`src/rtl/skeleton_pkg.sv`:
```
// Shared state encoding, header ID and word-formatting helpers for the
// multi-input/multi-output math test skeleton.
package skeleton_pkg;

  typedef enum logic [1:0] {
    ST_IDLE,
    ST_LOAD,
    ST_LAUNCH,
    ST_WAIT
  } state_e;

  localparam logic [3:0] HEAD_ID = 4'd5;

  // The status word sits at the all-ones address of the host bus.
  function automatic logic [31:0] status_addr(input int unsigned adr_w);
    return (32'd1 << adr_w) - 32'd1;
  endfunction

  // n ones in the LSBs; fills the unused low bits of an MSB-aligned data word.
  function automatic logic [63:0] pad_ones(input int unsigned n);
    return (64'd1 << n) - 64'd1;
  endfunction

endpackage

```
`src/rtl/skeleton_regfile.sv`:
```
// Input/output word RAM with host address decode and a registered read mux.
// Input words are host-writable only while the sequencer allows it.
module skeleton_regfile
  import skeleton_pkg::*;
#(
  parameter int BITWIDTH_IN  = 8,
  parameter int BITWIDTH_OUT = 8,
  parameter int BITWIDTH_SYS = 16,
  parameter int BITWIDTH_ADR = 6,
  parameter int SIZE_INPUT   = 4,
  parameter int SIZE_OUTPUT  = 2,
  parameter int STAT_W       = 10
) (
  input  logic                                clk,
  input  logic                                rst,
  input  logic                                rnw,
  input  logic                                wr_allow,
  input  logic                                cap_en,
  input  logic [BITWIDTH_ADR-1:0]             adr,
  input  logic [BITWIDTH_SYS-1:0]             data_in,
  input  logic [SIZE_OUTPUT*BITWIDTH_OUT-1:0] cap_vec,
  input  logic [STAT_W-1:0]                   status,
  output logic [SIZE_INPUT*BITWIDTH_IN-1:0]   in_vec,
  output logic [BITWIDTH_SYS-1:0]             data_out
);

  localparam logic [BITWIDTH_ADR-1:0] STATUS_ADR = BITWIDTH_ADR'(status_addr(BITWIDTH_ADR));
  localparam int SH_IN  = BITWIDTH_SYS - BITWIDTH_IN;
  localparam int SH_OUT = BITWIDTH_SYS - BITWIDTH_OUT;
  localparam int SH_ST  = BITWIDTH_SYS - STAT_W;
  localparam logic [BITWIDTH_SYS-1:0] PAD_IN  = BITWIDTH_SYS'(pad_ones(SH_IN));
  localparam logic [BITWIDTH_SYS-1:0] PAD_OUT = BITWIDTH_SYS'(pad_ones(SH_OUT));

  logic [SIZE_INPUT-1:0][BITWIDTH_IN-1:0]   in_ram_q, in_ram_d;
  logic [SIZE_OUTPUT-1:0][BITWIDTH_OUT-1:0] out_ram_q, out_ram_d;
  logic [BITWIDTH_SYS-1:0]                  data_out_q, data_out_d;

  // Only the top BITWIDTH_IN bits of a write are stored.
  logic unused_data_in;
  assign unused_data_in = ^data_in;

  always_comb begin
    in_ram_d = in_ram_q;
    if (!rnw && wr_allow) begin
      for (int k = 0; k < SIZE_INPUT; k++) begin
        if (adr == BITWIDTH_ADR'(k)) begin
          in_ram_d[k] = data_in[BITWIDTH_SYS-1 -: BITWIDTH_IN];
        end
      end
    end
  end

  always_comb begin
    out_ram_d = out_ram_q;
    if (cap_en) begin
      out_ram_d = cap_vec;
    end
  end

  // Non-read cycles hold the last read value; unmapped addresses read zero.
  always_comb begin
    data_out_d = data_out_q;
    if (rnw) begin
      data_out_d = '0;
      for (int k = 0; k < SIZE_INPUT; k++) begin
        if (adr == BITWIDTH_ADR'(k)) begin
          data_out_d = (BITWIDTH_SYS'(in_ram_q[k]) << SH_IN) | PAD_IN;
        end
      end
      for (int k = 0; k < SIZE_OUTPUT; k++) begin
        if (adr == BITWIDTH_ADR'(SIZE_INPUT + k)) begin
          data_out_d = (BITWIDTH_SYS'(out_ram_q[k]) << SH_OUT) | PAD_OUT;
        end
      end
      if (adr == STATUS_ADR) begin
        data_out_d = BITWIDTH_SYS'(status) << SH_ST;
      end
    end
  end

  always_ff @(posedge clk) begin
    if (rst) begin
      in_ram_q   <= '0;
      out_ram_q  <= '0;
      data_out_q <= '0;
    end else begin
      in_ram_q   <= in_ram_d;
      out_ram_q  <= out_ram_d;
      data_out_q <= data_out_d;
    end
  end

  assign in_vec   = in_ram_q;
  assign data_out = data_out_q;

endmodule

```
`src/rtl/skeleton_math_vec.sv`:
```
// Test skeleton top: host bus front end, launch/capture sequencer and latency
// counter wrapped around an externally instantiated math/activation DUT.
module skeleton_math_vec
  import skeleton_pkg::*;
#(
  parameter int BITWIDTH_IN   = 8,
  parameter int BITWIDTH_OUT  = 8,
  parameter int BITWIDTH_SYS  = 16,
  parameter int BITWIDTH_ADR  = 6,
  parameter int BITWIDTH_HEAD = 26,
  parameter int SIZE_INPUT    = 4,
  parameter int SIZE_OUTPUT   = 2,
  parameter int MAX_WAIT      = 255,
  parameter int BITWIDTH_CNT  = 8
) (
  input  logic                                CLK_SYS,
  input  logic                                RST,
  input  logic                                EN,
  input  logic                                TRGG_START_CALC,
  input  logic                                RnW,
  input  logic [BITWIDTH_ADR-1:0]             ADR,
  input  logic [BITWIDTH_SYS-1:0]             DATA_IN,
  output logic [BITWIDTH_SYS-1:0]             DATA_OUT,
  output logic [BITWIDTH_HEAD-1:0]            DATA_HEAD,
  output logic                                RDY,
  output logic                                DUT_START,
  output logic [SIZE_INPUT*BITWIDTH_IN-1:0]   DUT_DIN,
  input  logic [SIZE_OUTPUT*BITWIDTH_OUT-1:0] DUT_DOUT,
  input  logic                                DUT_VALID
);

  localparam int STAT_W = BITWIDTH_CNT + 2;
  localparam logic [BITWIDTH_CNT-1:0] MAX_CNT = BITWIDTH_CNT'(MAX_WAIT);
  localparam logic [BITWIDTH_CNT-1:0] SAT_CNT = '1;

  state_e                             state_q, state_d;
  logic [BITWIDTH_CNT-1:0]            lat_q, lat_d, lat_inc;
  logic                               timeout_q, timeout_d;
  logic                               done_q, done_d;
  logic [SIZE_INPUT*BITWIDTH_IN-1:0]  din_q, din_d;
  logic                               valid_q, valid_d;
  logic [SIZE_OUTPUT*BITWIDTH_OUT-1:0] dout_q, dout_d;
  logic                               sync_rst;
  logic                               cap_en;
  logic [SIZE_INPUT*BITWIDTH_IN-1:0]  in_vec;

  assign sync_rst = RST | ~EN;

  skeleton_regfile #(
    .BITWIDTH_IN  (BITWIDTH_IN),
    .BITWIDTH_OUT (BITWIDTH_OUT),
    .BITWIDTH_SYS (BITWIDTH_SYS),
    .BITWIDTH_ADR (BITWIDTH_ADR),
    .SIZE_INPUT   (SIZE_INPUT),
    .SIZE_OUTPUT  (SIZE_OUTPUT),
    .STAT_W       (STAT_W)
  ) u_regfile (
    .clk      (CLK_SYS),
    .rst      (sync_rst),
    .rnw      (RnW),
    .wr_allow (state_q == ST_IDLE),
    .cap_en   (cap_en),
    .adr      (ADR),
    .data_in  (DATA_IN),
    .cap_vec  (dout_q),
    .status   ({timeout_q, done_q, lat_q}),
    .in_vec   (in_vec),
    .data_out (DATA_OUT)
  );

  // DUT_VALID/DUT_DOUT pass through one register so that a DUT answering in the
  // launch cycle itself is seen in the first WAIT cycle and reports latency 1;
  // the count is inclusive of the DUT_START cycle.
  always_comb begin
    state_d   = state_q;
    lat_d     = lat_q;
    timeout_d = timeout_q;
    done_d    = done_q;
    din_d     = din_q;
    cap_en    = 1'b0;
    valid_d   = DUT_VALID && (state_q == ST_LAUNCH || state_q == ST_WAIT);
    dout_d    = DUT_DOUT;
    lat_inc   = (lat_q == SAT_CNT) ? lat_q : lat_q + BITWIDTH_CNT'(1);

    unique case (state_q)
      ST_IDLE: begin
        if (TRGG_START_CALC) begin
          done_d  = 1'b0;
          state_d = ST_LOAD;
        end
      end
      ST_LOAD: begin
        din_d   = in_vec;
        state_d = ST_LAUNCH;
      end
      ST_LAUNCH: begin
        lat_d   = '0;
        state_d = ST_WAIT;
      end
      ST_WAIT: begin
        lat_d = lat_inc;
        if (valid_q) begin
          cap_en    = 1'b1;
          timeout_d = 1'b0;
          done_d    = 1'b1;
          state_d   = ST_IDLE;
        end else if (lat_inc >= MAX_CNT) begin
          cap_en    = 1'b1;
          timeout_d = 1'b1;
          done_d    = 1'b1;
          state_d   = ST_IDLE;
        end
      end
      default: state_d = ST_IDLE;
    endcase
  end

  always_ff @(posedge CLK_SYS) begin
    if (sync_rst) begin
      state_q   <= ST_IDLE;
      lat_q     <= '0;
      timeout_q <= 1'b0;
      done_q    <= 1'b0;
      din_q     <= '0;
      valid_q   <= 1'b0;
      dout_q    <= '0;
    end else begin
      state_q   <= state_d;
      lat_q     <= lat_d;
      timeout_q <= timeout_d;
      done_q    <= done_d;
      din_q     <= din_d;
      valid_q   <= valid_d;
      dout_q    <= dout_d;
    end
  end

  assign RDY       = (state_q == ST_IDLE);
  assign DUT_START = (state_q == ST_LAUNCH);
  assign DUT_DIN   = din_q;
  assign DATA_HEAD = BITWIDTH_HEAD'({HEAD_ID, 6'(SIZE_INPUT), 6'(SIZE_OUTPUT),
                                     5'(BITWIDTH_IN), 5'(BITWIDTH_OUT)});

endmodule
```
`config.mk`:
```
export PLATFORM = ihp-sg13g2
export DESIGN_NAME = skeleton_math_vec
export DESIGN_NICKNAME = d
export VERILOG_FILES = /design/src/rtl/skeleton_pkg.sv /design/src/rtl/skeleton_regfile.sv /design/src/rtl/skeleton_math_vec.sv
export SDC_FILE = /design/constraint.sdc
export NUM_CORES = 1
export LEC_CHECK = 0
export BUFFER_PORTS_ARGS = -buffer_cell sg13g2_buf_2
export CAP_MARGIN = 20
export CELL_PAD_IN_SITES_DETAIL_PLACEMENT = 0
export CELL_PAD_IN_SITES_GLOBAL_PLACEMENT = 1
export CORE_ASPECT_RATIO = 0.6
export CORE_MARGIN = 20
export CORE_UTILIZATION = 35
export DETAILED_ROUTE_END_ITERATION = 6
export HOLD_SLACK_MARGIN = 0.15
export PLACE_DENSITY_LB_ADDON = 0.25
export RECOVER_POWER = 100
export SYNTH_ARGS = -nofsm -noshare
export SYNTH_HDL_FRONTEND = slang
export SYNTH_HIERARCHICAL = 1
export SYNTH_SLANG_ARGS = --single-unit
```
`constraint.sdc`:
```
create_clock -name CLK_SYS -period 1.6 [get_ports CLK_SYS]
set_input_delay 0.08 -clock CLK_SYS [delete_from_list [all_inputs] [get_ports CLK_SYS]]
set_output_delay 0.08 -clock CLK_SYS [all_outputs]
set_load 0.05 [all_outputs]
```
# Word level (Yosys, flattened, before mapping)
# Index checks and enable logic that the tools add are counted.
# totals
ff_bits,125
input_bits,44
output_inout_bits,76
elab_cells,67
# op_classes
n_addsub,1
n_lt_le_gt_ge,1
n_eq_ne,12
n_mux,21
bitwise_logic,2
reduce_logical,16
# op_table
cell,count
$mux 16,7
$pmux 8 s2,1
$eq 6x2->1 const B,2
$eq 6x3->1 const B,2
$reduce_and 2->1,6
$add 8x1->8 const B,1
$eq 8x8->1 const B,1
$ge 8x8->1 const B,1
$mux 8,1
$pmux 2 s4,1
$mux 1,7
$eq 6x1->1 const B,1
$eq 6x6->1 const B,1
$logic_not 6->1,1
$mux 2,3
$reduce_bool 2->1,3
$eq 2x2->1 const B,2
$ne 3x2->1 const B,1
$reduce_and 3->1,1
$eq 2x1->1 const B,1
$logic_and 1x1->1,2
$logic_not 2->1,1
$ne 2x2->1 const B,1
$pmux 1 s2,1
other kinds (4),4

# Logic depth before layout (Yosys ltp)
# Gate-level depths: netlist (run 1).
# depth
depth_word,8
ltp_mapped,7
ltp_nobuf,5

# By module
# Netlist (run 1), hierarchy kept.
# modules_own_cells
mod,instances,cells_per_inst,area_per_inst_um2,seq_area_each_um2
skeleton_regfile,1,336,5593.7,2890.3
skeleton_math_vec,1,281,4902.5,2988.3

# Worst setup path after synthesis (run 1)
# OpenSTA, ideal clock, no wires.
# synth_path
kind,register -> register
startpoint,register state_q[1]
endpoint,register u_regfile.in_ram_q (netlist bit u_regfile/in_vec[10])
setup_time_ns,0.127
t_arrival_ns,1.393
required_time_ns,1.473
setup_slack_ns,0.080
stages_incl_launch_ff,8
path_buffers,2
period_less_slack_ns,1.520
cell_sequence,dfrbpq_1 > buf_4 > nor2_1 > nor2b_1 > and4_1 > buf_1 > nand2_1 > a21oi_1
# synth_between
elab_chain_len,3
# synth_rtl
element,line_no,source
from (decl),skeleton_math_vec.sv:36,"state_e state_q, state_d;"
from (signal assigned),skeleton_math_vec.sv:128,state_q <= state_d;
$logic_not 2->1,--,
via RDY,skeleton_math_vec.sv:25,"output logic RDY,"
$logic_and 1x1->1,skeleton_regfile.sv:44,if (!rnw && wr_allow) begin
$reduce_and 2->1 (no source line),--,
to (signal assigned),skeleton_regfile.sv:87,in_ram_q <= in_ram_d;
to (decl),skeleton_regfile.sv:34,"logic [SIZE_INPUT-1:0][BITWIDTH_IN-1:0] in_ram_q, in_ram_d;"
# The timed path passes the listed nets, and every way through them passes these cells.
# A chain may end at the register's enable or synchronous reset.

# Worst setup path after layout (run 1)
# layout_path
startpoint,register state_q[0]
endpoint,register done_q
# layout_between
elab_chain_len,3
word_cells_on_any_way,7
classes_between,eq/ne: 3; mux: 1; reduce/logical: 3
# layout_rtl
element,line_no,source
$eq 2x2->1 or $logic_not 2->1 (tied branches),skeleton_math_vec.sv:85,unique case (state_q)
"$ne 3x2->1 (no source line), or another cell as far along",--,
$reduce_and 3->1 (no source line),--,
to (signal assigned),skeleton_math_vec.sv:131,done_q <= done_d;
to (decl),skeleton_math_vec.sv:39,"logic done_q, done_d;"
# Parallel ways exist; a longest one is shown, timed or not.

==> impl_metrics.toml, run 1 <==
[setup_path]
crit_top_cell = "dlygate4sd3_1"
startpoint_type = "flop"
path_cells = "nor2_2 -> a21oi_1 -> dlygate4sd3_1 -> a21o_1 -> dlygate4sd3_1"
end_kind = "flop"
crit_slowest_cell = "dlygate4sd3_1"
cp.arrival_ns = 1.68
cpPeakStageDelay_ns = 0.38
path_max_fanout = 7
required_ns = 1.85
reg2reg_depth = 5
timing.rr.start = "state_q[0]"
path_class = "flop to flop"
reg2reg_setup_slack_ns = 0.17
r2r_end = "done_q"

[logic_synthesis]
synthCells = 617
yosys.area.top_type = "dfrbpq_1"
ys_warn_count = 4
synth_area_leaders = "dfrbpq_1, nand2_1, a21oi_1, buf_1, nand2b_1"
synth-main-ff-cell = "dfrbpq_1"
ys_types = 39
ys_seq_elements = 120
netlist_area_um2 = 10500
synth.yosys.seq_area_share_pct = 56.0
synth_commonest_cells = "nand2_1, dfrbpq_1, a21oi_1"
syn_avg_cell_area_um2 = 17.0
yosysMostFrequentCell = "nand2_1"
synth_top_area_share_pct = 56.0

[clocking]
root_buffer = "buf_8"
cts_inserted_buffers = 49
cts_sinks = 120
path_clk_slew_ns = 0.02
clock_latency_ns = 0.37
cts_tree = "built"
cts-htree-levels = 5
clk_path_buf_depth = 3

[placement]
place_congestion = 0.488
preCtsSetupSlack_ns = 0.212
placed_area_um2 = 12100
port_buffers = 85
dp_hpwl_um = 19200

[detailed_routing]
wire_per_inst_um = 25.9
drcViolationCount = 0
drtIter0Drc = 174
ant_nets = 0
wl_um = 24300
dr.pass1.iters = 4
metal4_wirelength_um = 362
metal2Wirelength_um = 12800
wl_metal3_um = 11100
vias = 4952
viasPerCell = 5.28

[job]
maxCapViolCount = 0

[final_layout]
fin_nets = 976
antennaDiodeCount = 0
drive_gt1_share_pct = 10.3
syn2layout_area_growth_pct = 36.5
final_cell_area_um2 = 14300

[worst_hold_path]
min_to = "u_regfile/data_out[15]"
min_path_type = "input port to flop"
hold_depth = 5
min_from = "ADR[0]"

[timing]
clock_skew_ns = 0.00701
maxSlewHeadroom_pct = 82.5
hold_viol_final = 0
drv_fanout = 1
worst_pin_slew_ns = 0.439
fin_crit_sh_pct = 89.5
setup_slack_ns = 0.169
timing.final.crit_period_ns = 1.43
max_freq_ghz = 0.699
fin_tns_setup_ns = 0
finalSetupViolations = 0
grt_setup_unrepaired = "false"
final_max_slew_viol_count = 0

[floorplan]
taps = 0
ios = 120
die_y_um = 174
die_w_um = 264
core_um2 = 28700
die-area_um2 = 45900
start_util_pct = 36.6
rows = 34

[global_route]
grt_max_degree = 17
overflow = 0
grt_use_total_pct = 7.07
antenna_found_initial = 0
grt_pass1_wl_um = 36800
grt_pass1_vias = 5197

[pwr]
p_leak_uw = 0.982
finalPower_uw = 8600
power.density_nw_per_um2 = 600
ir_drop_mv = 15.1

[run_status]
violations = "max-fanout violations"
status = "complete, but fails checks"
## repair_timing
item                                   CTS  global route
setup endpoints to repair                0            35
setup buffers                            0             0
endpoints found under the hold margin   72             4
resized for setup                        0             1
hold buffers                            48             1
## cell type report
class | count | area, µm²
clock inverters | 8 | 43.5
multi-input cells | 411 | 3880
repair buffers | 190 | 1880
tie cells | 146 | 1060
clock buffers | 49 | 1500
fillers | 1653 | 14400
inverters | 14 | 76.2
flip-flops and latches | 120 | 5880
## how the worst max path moves through the flow
stage	cells past startpoint	slack, ns	start	endpoint
after floorplan	7	0.08	state_q[1]	u_regfile/in_vec[10]
after global placement	6	0.27	lat_q[7]	u_regfile/out_ram_q[1]
after detailed placement	7	0.21	state_q[0]	u_regfile/in_vec[28]
after CTS	9	0.01	RST	DUT_DIN[28]
after global routing	7	0.08	state_q[0]	u_regfile/in_vec[29]
final	5	0.17	state_q[0]	done_q
## worst max-delay path, delay by kind of cell, from the launching register on
family                 cells  cell delay (ns)
AND/OR/NAND/NOR            1             0.14
AO/OA/AOI/OAI              2             0.19
buffers and inverters      2             0.75
flip-flops                 1             0.22
## metal layers
metal	vias up	share of wire, %	GRT usage [%]
Metal1	2671	-	-
Metal2	2180	53	16.7
Metal4	10	1.5	0
Metal3	91	46	12.1
Metal5	-	0.30	0
## through the flow
stage,util (%),hold slack [ns],instances
CTS,50.5,0.163,938
detailed placement,42.3,0.231,833
finish,49.9,0.179,938
floorplan,-,0.167,760
global placement,42.3,0.232,833
global route,49.9,0.192,938
## cell usage in the layout, fill, tap and decap left out, types with 5 or more instances in the layout
cell type and n:
and4_1 9, inv_1 22, buf_2 36, nor3_1 9, dfrbpq_1 120, dlygate4sd3_1 48, nand4_1 10, nand2b_1 31
o21ai_1 11, buf_8 33, a21oi_1 104, and2_1 24, buf_1 106, buf_16 16, nand3b_1 5, tiehi 126
nand2_1 140, tielo 20, and3_1 7, mux2_1 13, a221oi_1 15
## logic make-up (layout without fill, tap and decap cells)
| group | Yosys count | in the layout | share of synthesized area, % |
|---|---|---|---|
| and+or+nand+nor | 262 | 262 | 21.8 |
| other | 3 | 146 | 0.207 |
| buffers and inverters | 83 | 261 | 6.74 |
| muxes | 14 | 14 | 2.61 |
| DFF | 120 | 120 | 56.0 |
| AOI/OAI and AO/OA | 135 | 135 | 12.7 |
## power breakdown
group / switching, µW / internal, µW
clock: 1160 / 2970
sequential: 7.75 / 4100
combinational: 234 / 125
total: 1410 / 7190
## sequential cells by signal, indices dropped and copies added (netlist names)
signal	count
done_q	1
u_regfile/out_ram_q	16
lat_q	8
u_regfile/data_out	11
DUT_DIN	32
valid_q	1
dout_q	16
u_regfile/in_vec	32
state_q	2
timeout_q	1
Note: power is estimated with default switching activity, not from simulation.
==> inputs of run 2 (changes only) <==
--- a/config.mk
+++ b/config.mk
@@ -12,11 +12,11 @@
 export CORE_ASPECT_RATIO = 0.6
 export CORE_MARGIN = 20
 export CORE_UTILIZATION = 35
+export CTS_BUF_LIST = sg13g2_buf_16
 export DETAILED_ROUTE_END_ITERATION = 6
 export HOLD_SLACK_MARGIN = 0.15
 export PLACE_DENSITY_LB_ADDON = 0.25
 export RECOVER_POWER = 100
 export SYNTH_ARGS = -nofsm -noshare
 export SYNTH_HDL_FRONTEND = slang
-export SYNTH_HIERARCHICAL = 1
 export SYNTH_SLANG_ARGS = --single-unit
==> impl_metrics.toml, run 2 <==
[logic_synthesis]
synth-main-ff-cell = "dfrbpq_1"
synth.yosys.seq_area_share_pct = 57.7
synth_top_area_share_pct = 57.7
netlist_area_um2 = 10200
syn_avg_cell_area_um2 = 16.6
yosys.area.top_type = "dfrbpq_1"
ys_types = 32
ys_warn_count = 1
yosysMostFrequentCell = "nand2_1"
ys_seq_elements = 120
synthCells = 615
synth_commonest_cells = "nand2_1, dfrbpq_1, a21oi_1"
synth_area_leaders = "dfrbpq_1, nand2_1, a21oi_1, buf_1, and2_1"

[setup_path]
path_class = "input port to flop"
startpoint_type = "input port"
reg2reg_depth = 6
cp.arrival_ns = 1.69
end_kind = "flop"
required_ns = 1.75
path_max_fanout = 8

[pwr]
ir_drop_mv = 13.6
p_leak_uw = 0.955
power.density_nw_per_um2 = 709

[run_status]
status = "complete, but fails checks"
violations = "max-fanout violations"

[final_layout]
syn2layout_area_growth_pct = 42.7
final_common_cell = "nand2_1"
fin_nets = 956
layout_common_cells = "nand2_1, tiehi, dfrbpq_1, buf_1, a21oi_1"
antennaDiodeCount = 0
drive_gt1_share_pct = 10.9
final_cell_area_um2 = 14500

[global_route]
overflow = 0
grt_pass1_wl_um = 36200
grt_use_total_pct = 7.16
grt_max_degree = 17
grt_pass1_vias = 5127
antenna_found_initial = 0

[detailed_routing]
dr.pass1.iters = 4
vias = 4739
drcViolationCount = 0
metal2Wirelength_um = 11800
wl_um = 23600
topRoutingLayerUsed = "Metal4"
drtIter0Drc = 201
metal4_wirelength_um = 249
viasPerCell = 5.16
ant_nets = 0
wire_per_inst_um = 25.7
wl_metal3_um = 11600

[floorplan]
die_w_um = 260
start_util_pct = 36.1
die-area_um2 = 44800
core_um2 = 28300
rows = 34
ios = 120
taps = 0
die_y_um = 172

[timing]
clock_skew_ns = 0.00520
drv_fanout = 1
fin_crit_sh_pct = 96.4
worst_pin_slew_ns = 0.479
setup_slack_ns = 0.0580
finalSetupViolations = 0
fin_tns_setup_ns = 0
hold_viol_final = 0
max_freq_ghz = 0.649
final_max_slew_viol_count = 0
timing.final.crit_period_ns = 1.54
hold_slack_ns = 0.276
maxSlewHeadroom_pct = 80.9
grt_setup_unrepaired = "false"

[worst_hold_path]
hold_depth = 2
min_path_type = "flop to flop"

[clocking]
cts-htree-levels = 5
path_clk_slew_ns = 0.02
cts_sinks = 120
cts_tree = "built"
cts_inserted_buffers = 49
root_buffer = "buf_16"
clk_path_buf_depth = 3
clock_latency_ns = 0.28

[placement]
dp_hpwl_um = 18300
place_congestion = 0.534
placed_area_um2 = 11800
port_buffers = 85
preCtsSetupSlack_ns = 0.209

[job]
maxCapViolCount = 0
==> run 2: worst paths after layout <==
path,from,slack [ns],end
setup / recovery,ADR[4],0.06,u_regfile.in_vec[17]
hold / removal,dout_q[9],0.28,u_regfile.out_ram_q[9]
setup reg to reg,lat_q[2],0.21,u_regfile.out_ram_q[6]
hold reg to reg,dout_q[9],0.28,u_regfile.out_ram_q[9]
==> run 2: critical path, stage by stage <==
cell           delay [ns]
dlygate4sd3_1        0.39
buf_2                0.10
or4_1                0.32
nor4_2               0.24
and3_1               0.37
nand2_2              0.10
a21oi_1              0.09
==> run 2: report_power, final <==
| part | switching (µW) | internal [µW] |
|---|---|---|
| Sequential | 7.65 | 4100 |
| Clock | 1430 | 4440 |
| Combinational | 229 | 108 |
| Total | 1670 | 8650 |
==> run 2: logic make-up (layout without fill, tap and decap cells) <==
kind of cell | Yosys count | after routing | synth area share [%]
simple gates | 264 | 264 | 20.7
compound gates | 142 | 142 | 14.0
flops | 120 | 120 | 57.7
buf+inv | 81 | 240 | 6.23
mux | 6 | 6 | 1.26
other cells | 2 | 146 | 0.142
==> run 2: area by class of cell <==
cell class	count	area (µm²)
Fill cell	1603	13700
Sequential cell	120	5880
Multi-Input combinational cell	412	3640
Clock buffer	49	2220
Timing Repair Buffer	172	1640
Tie cell	146	1060
Inverter	11	59.9
Clock inverter	8	43.5
==> run 2: routing by layer <==
metal	up-vias	GRT usage (%)
Metal1	2574	-
Metal2	2110	16.6
Metal3	55	12.5
Metal4	0	0
Metal5	-	0
==> run 2: timing repair <==
| action | 4_1_cts | 5_1_grt |
|---|---|---|
| endpoints found under the setup margin | 0 | 1 |
| resized for setup | 0 | 1 |
| hold buffers | 36 | 0 |
| hold endpoints to repair | 60 | 0 |
| setup buffers | 0 | 0 |
==> run 2: through the flow <==
step / instances / power [µW] / util [%]
6_report: 918 / 10300 / 51.5
5_1_grt: 918 / 10600 / 51.5
4_1_cts: 918 / 10400 / 51.9
3_5_place_dp: 825 / 4410 / 41.8
3_3_place_gp: 825 / 4410 / 41.8
2_1_floorplan: 759 / 4330 / -
==> inputs of run 3 (changes only) <==
--- a/config.mk
+++ b/config.mk
@@ -17,6 +17,8 @@
 export HOLD_SLACK_MARGIN = 0.15
 export PLACE_DENSITY_LB_ADDON = 0.25
 export RECOVER_POWER = 100
+export SETUP_SLACK_MARGIN = 0.4
+export SLEW_MARGIN = 20
 export SYNTH_ARGS = -nofsm -noshare
 export SYNTH_HDL_FRONTEND = slang
 export SYNTH_SLANG_ARGS = --single-unit
==> impl_metrics.toml, run 3 (same netlist as run 2, synthesis figures left out) <==
[run_status]
status = "complete, but fails checks"
violations = "max-fanout violations"

[clocking]
cts_inserted_buffers = 49
root_buffer = "buf_16"
cts_sinks = 120
path_clk_slew_ns = 0.02
clk_path_buf_depth = 3
cts_tree = "built"
clock_latency_ns = 0.28
cts-htree-levels = 5

[global_route]
antenna_found_initial = 0
overflow = 0
grt_max_degree = 17
grt_pass1_wl_um = 36600
grt_pass1_vias = 5179
grt_use_total_pct = 7.25

[setup_path]
path_class = "flop to flop"
cpPeakStageDelay_ns = 0.34
crit_family = "simple AND/OR/NAND/NOR gates"
end_kind = "flop"
crit_slowest_cell = "nor4_1"
path_max_fanout = 8
startpoint_type = "flop"
cp.arrival_ns = 1.43
path_cells = "nor4_1 -> buf_1 -> and2_1 -> nand2_1 -> a21oi_1"
required_ns = 1.75
path_buf_inv = 1

[detailed_routing]
vias = 4785
metal4_wirelength_um = 551
wl_um = 23800
wl_metal3_um = 11700
viasPerCell = 5.19
ant_nets = 0
topRoutingLayerUsed = "Metal4"
dr.pass1.iters = 4
metal2Wirelength_um = 11600
drtIter0Drc = 169
wire_per_inst_um = 25.8
drcViolationCount = 0

[floorplan]
rows = 34
die-area_um2 = 44800
start_util_pct = 36.1
die_y_um = 172
taps = 0
core_um2 = 28300
ios = 120
die_w_um = 260

[final_layout]
drive_gt1_share_pct = 12.4
syn2layout_area_growth_pct = 43.2
fin_nets = 960
final_cells = 922
utilization_pct = 51.7
final_common_cell = "nand2_1"
antennaDiodeCount = 0
layout_common_cells = "nand2_1, tiehi, dfrbpq_1, buf_1, a21oi_1"
ff_latch_area_um2 = 5890
fillers = 1603
multi_input_area_um2 = 3650

[placement]
preCtsSetupSlack_ns = 0.209
place_inst = 825
place_congestion = 0.534
dp_hpwl_um = 18300
port_buffers = 85

[pwr]
p_clk_share_pct = 56.9
p_leak_uw = 0.953
p_switching_uw = 1670
ir_drop_mv = 13.4
finalPower_uw = 10300
p_int_uw = 8650
swShare_pct = 16.2
p_seq_share_pct = 39.8
power.density_nw_per_um2 = 707
pwr-share-comb_pct = 3.3

[timing]
drv_fanout = 1
final_max_slew_viol_count = 0
fin_tns_setup_ns = 0
worst_pin_slew_ns = 0.351
clock_skew_ns = 0.00595
hold_viol_final = 0
max_freq_ghz = 0.783
timing.final.crit_period_ns = 1.28
maxSlewHeadroom_pct = 86.0
finalSetupViolations = 0
fin_crit_sh_pct = 79.8
grt_setup_unrepaired = "true"
setup_slack_ns = 0.323

[job]
maxCapViolCount = 0

[worst_hold_path]
min_path_type = "input port to flop"
[run 3: through the flow]
stage               cell area, µm²  hold WS [ns]
global placement             11800         0.231
detailed placement           11800         0.231
finish                       14600         0.190
floorplan                    11200         0.167
global route                 14600         0.181
CTS                          14700         0.159
[run 3: layout make-up]
class,count,share of cell area [%]
Sequential cell,120,40.3
Timing Repair Buffer,176,11.5
Tie cell,146,7.26
Inverter,11,0.410
Clock inverter,8,0.298
Clock buffer,49,15.2
Multi-Input combinational cell,412,25.0
[run 3: final timing paths]
path	start	slack, ns	depth (start not counted)	to
worst min-delay path	ADR[2]	0.19	5	u_regfile.data_out[11]
worst max register to register	state_q[1]	0.32	5	u_regfile.in_vec[30]
worst min register to register	dout_q[9]	0.28	2	u_regfile.out_ram_q[9]
worst max-delay path	state_q[1]	0.32	5	u_regfile.in_vec[30]
[run 3: metal layers]
metal | up-vias | global-route usage (%)
Metal2 | 2114 | 16.7
Metal4 | 0 | 0.0805
Metal1 | 2594 | -
Metal3 | 77 | 12.7
Metal5 | - | 0
[run 3: worst reg2reg max path, stage by stage (launching register included)]
cell and delay (ns):
dfrbpq_1 0.22, nor4_1 0.34, buf_1 0.20, and2_1 0.22, nand2_1 0.09, a21oi_1 0.09
[run 3: what timing repair did]
| item | 4_1_cts | 5_1_grt |
|---|---|---|
| hold buffers | 35 | 0 |
| endpoints found under the setup margin | 42 | 62 |
| setup buffers | 5 | 0 |
| hold endpoints to repair | 60 | 0 |
| pin swaps | 2 | 2 |
| gates resized for setup | 2 | 20 |
[run 3: power by group through the flow]
stage	Sequential, µW	Clock, µW	Combinational, µW
2_1_floorplan	4140	0	192
3_3_place_gp	4130	0	278
3_5_place_dp	4130	0	280
4_1_cts	4110	5920	334
5_1_grt	4110	6080	373
6_report	4110	5870	338
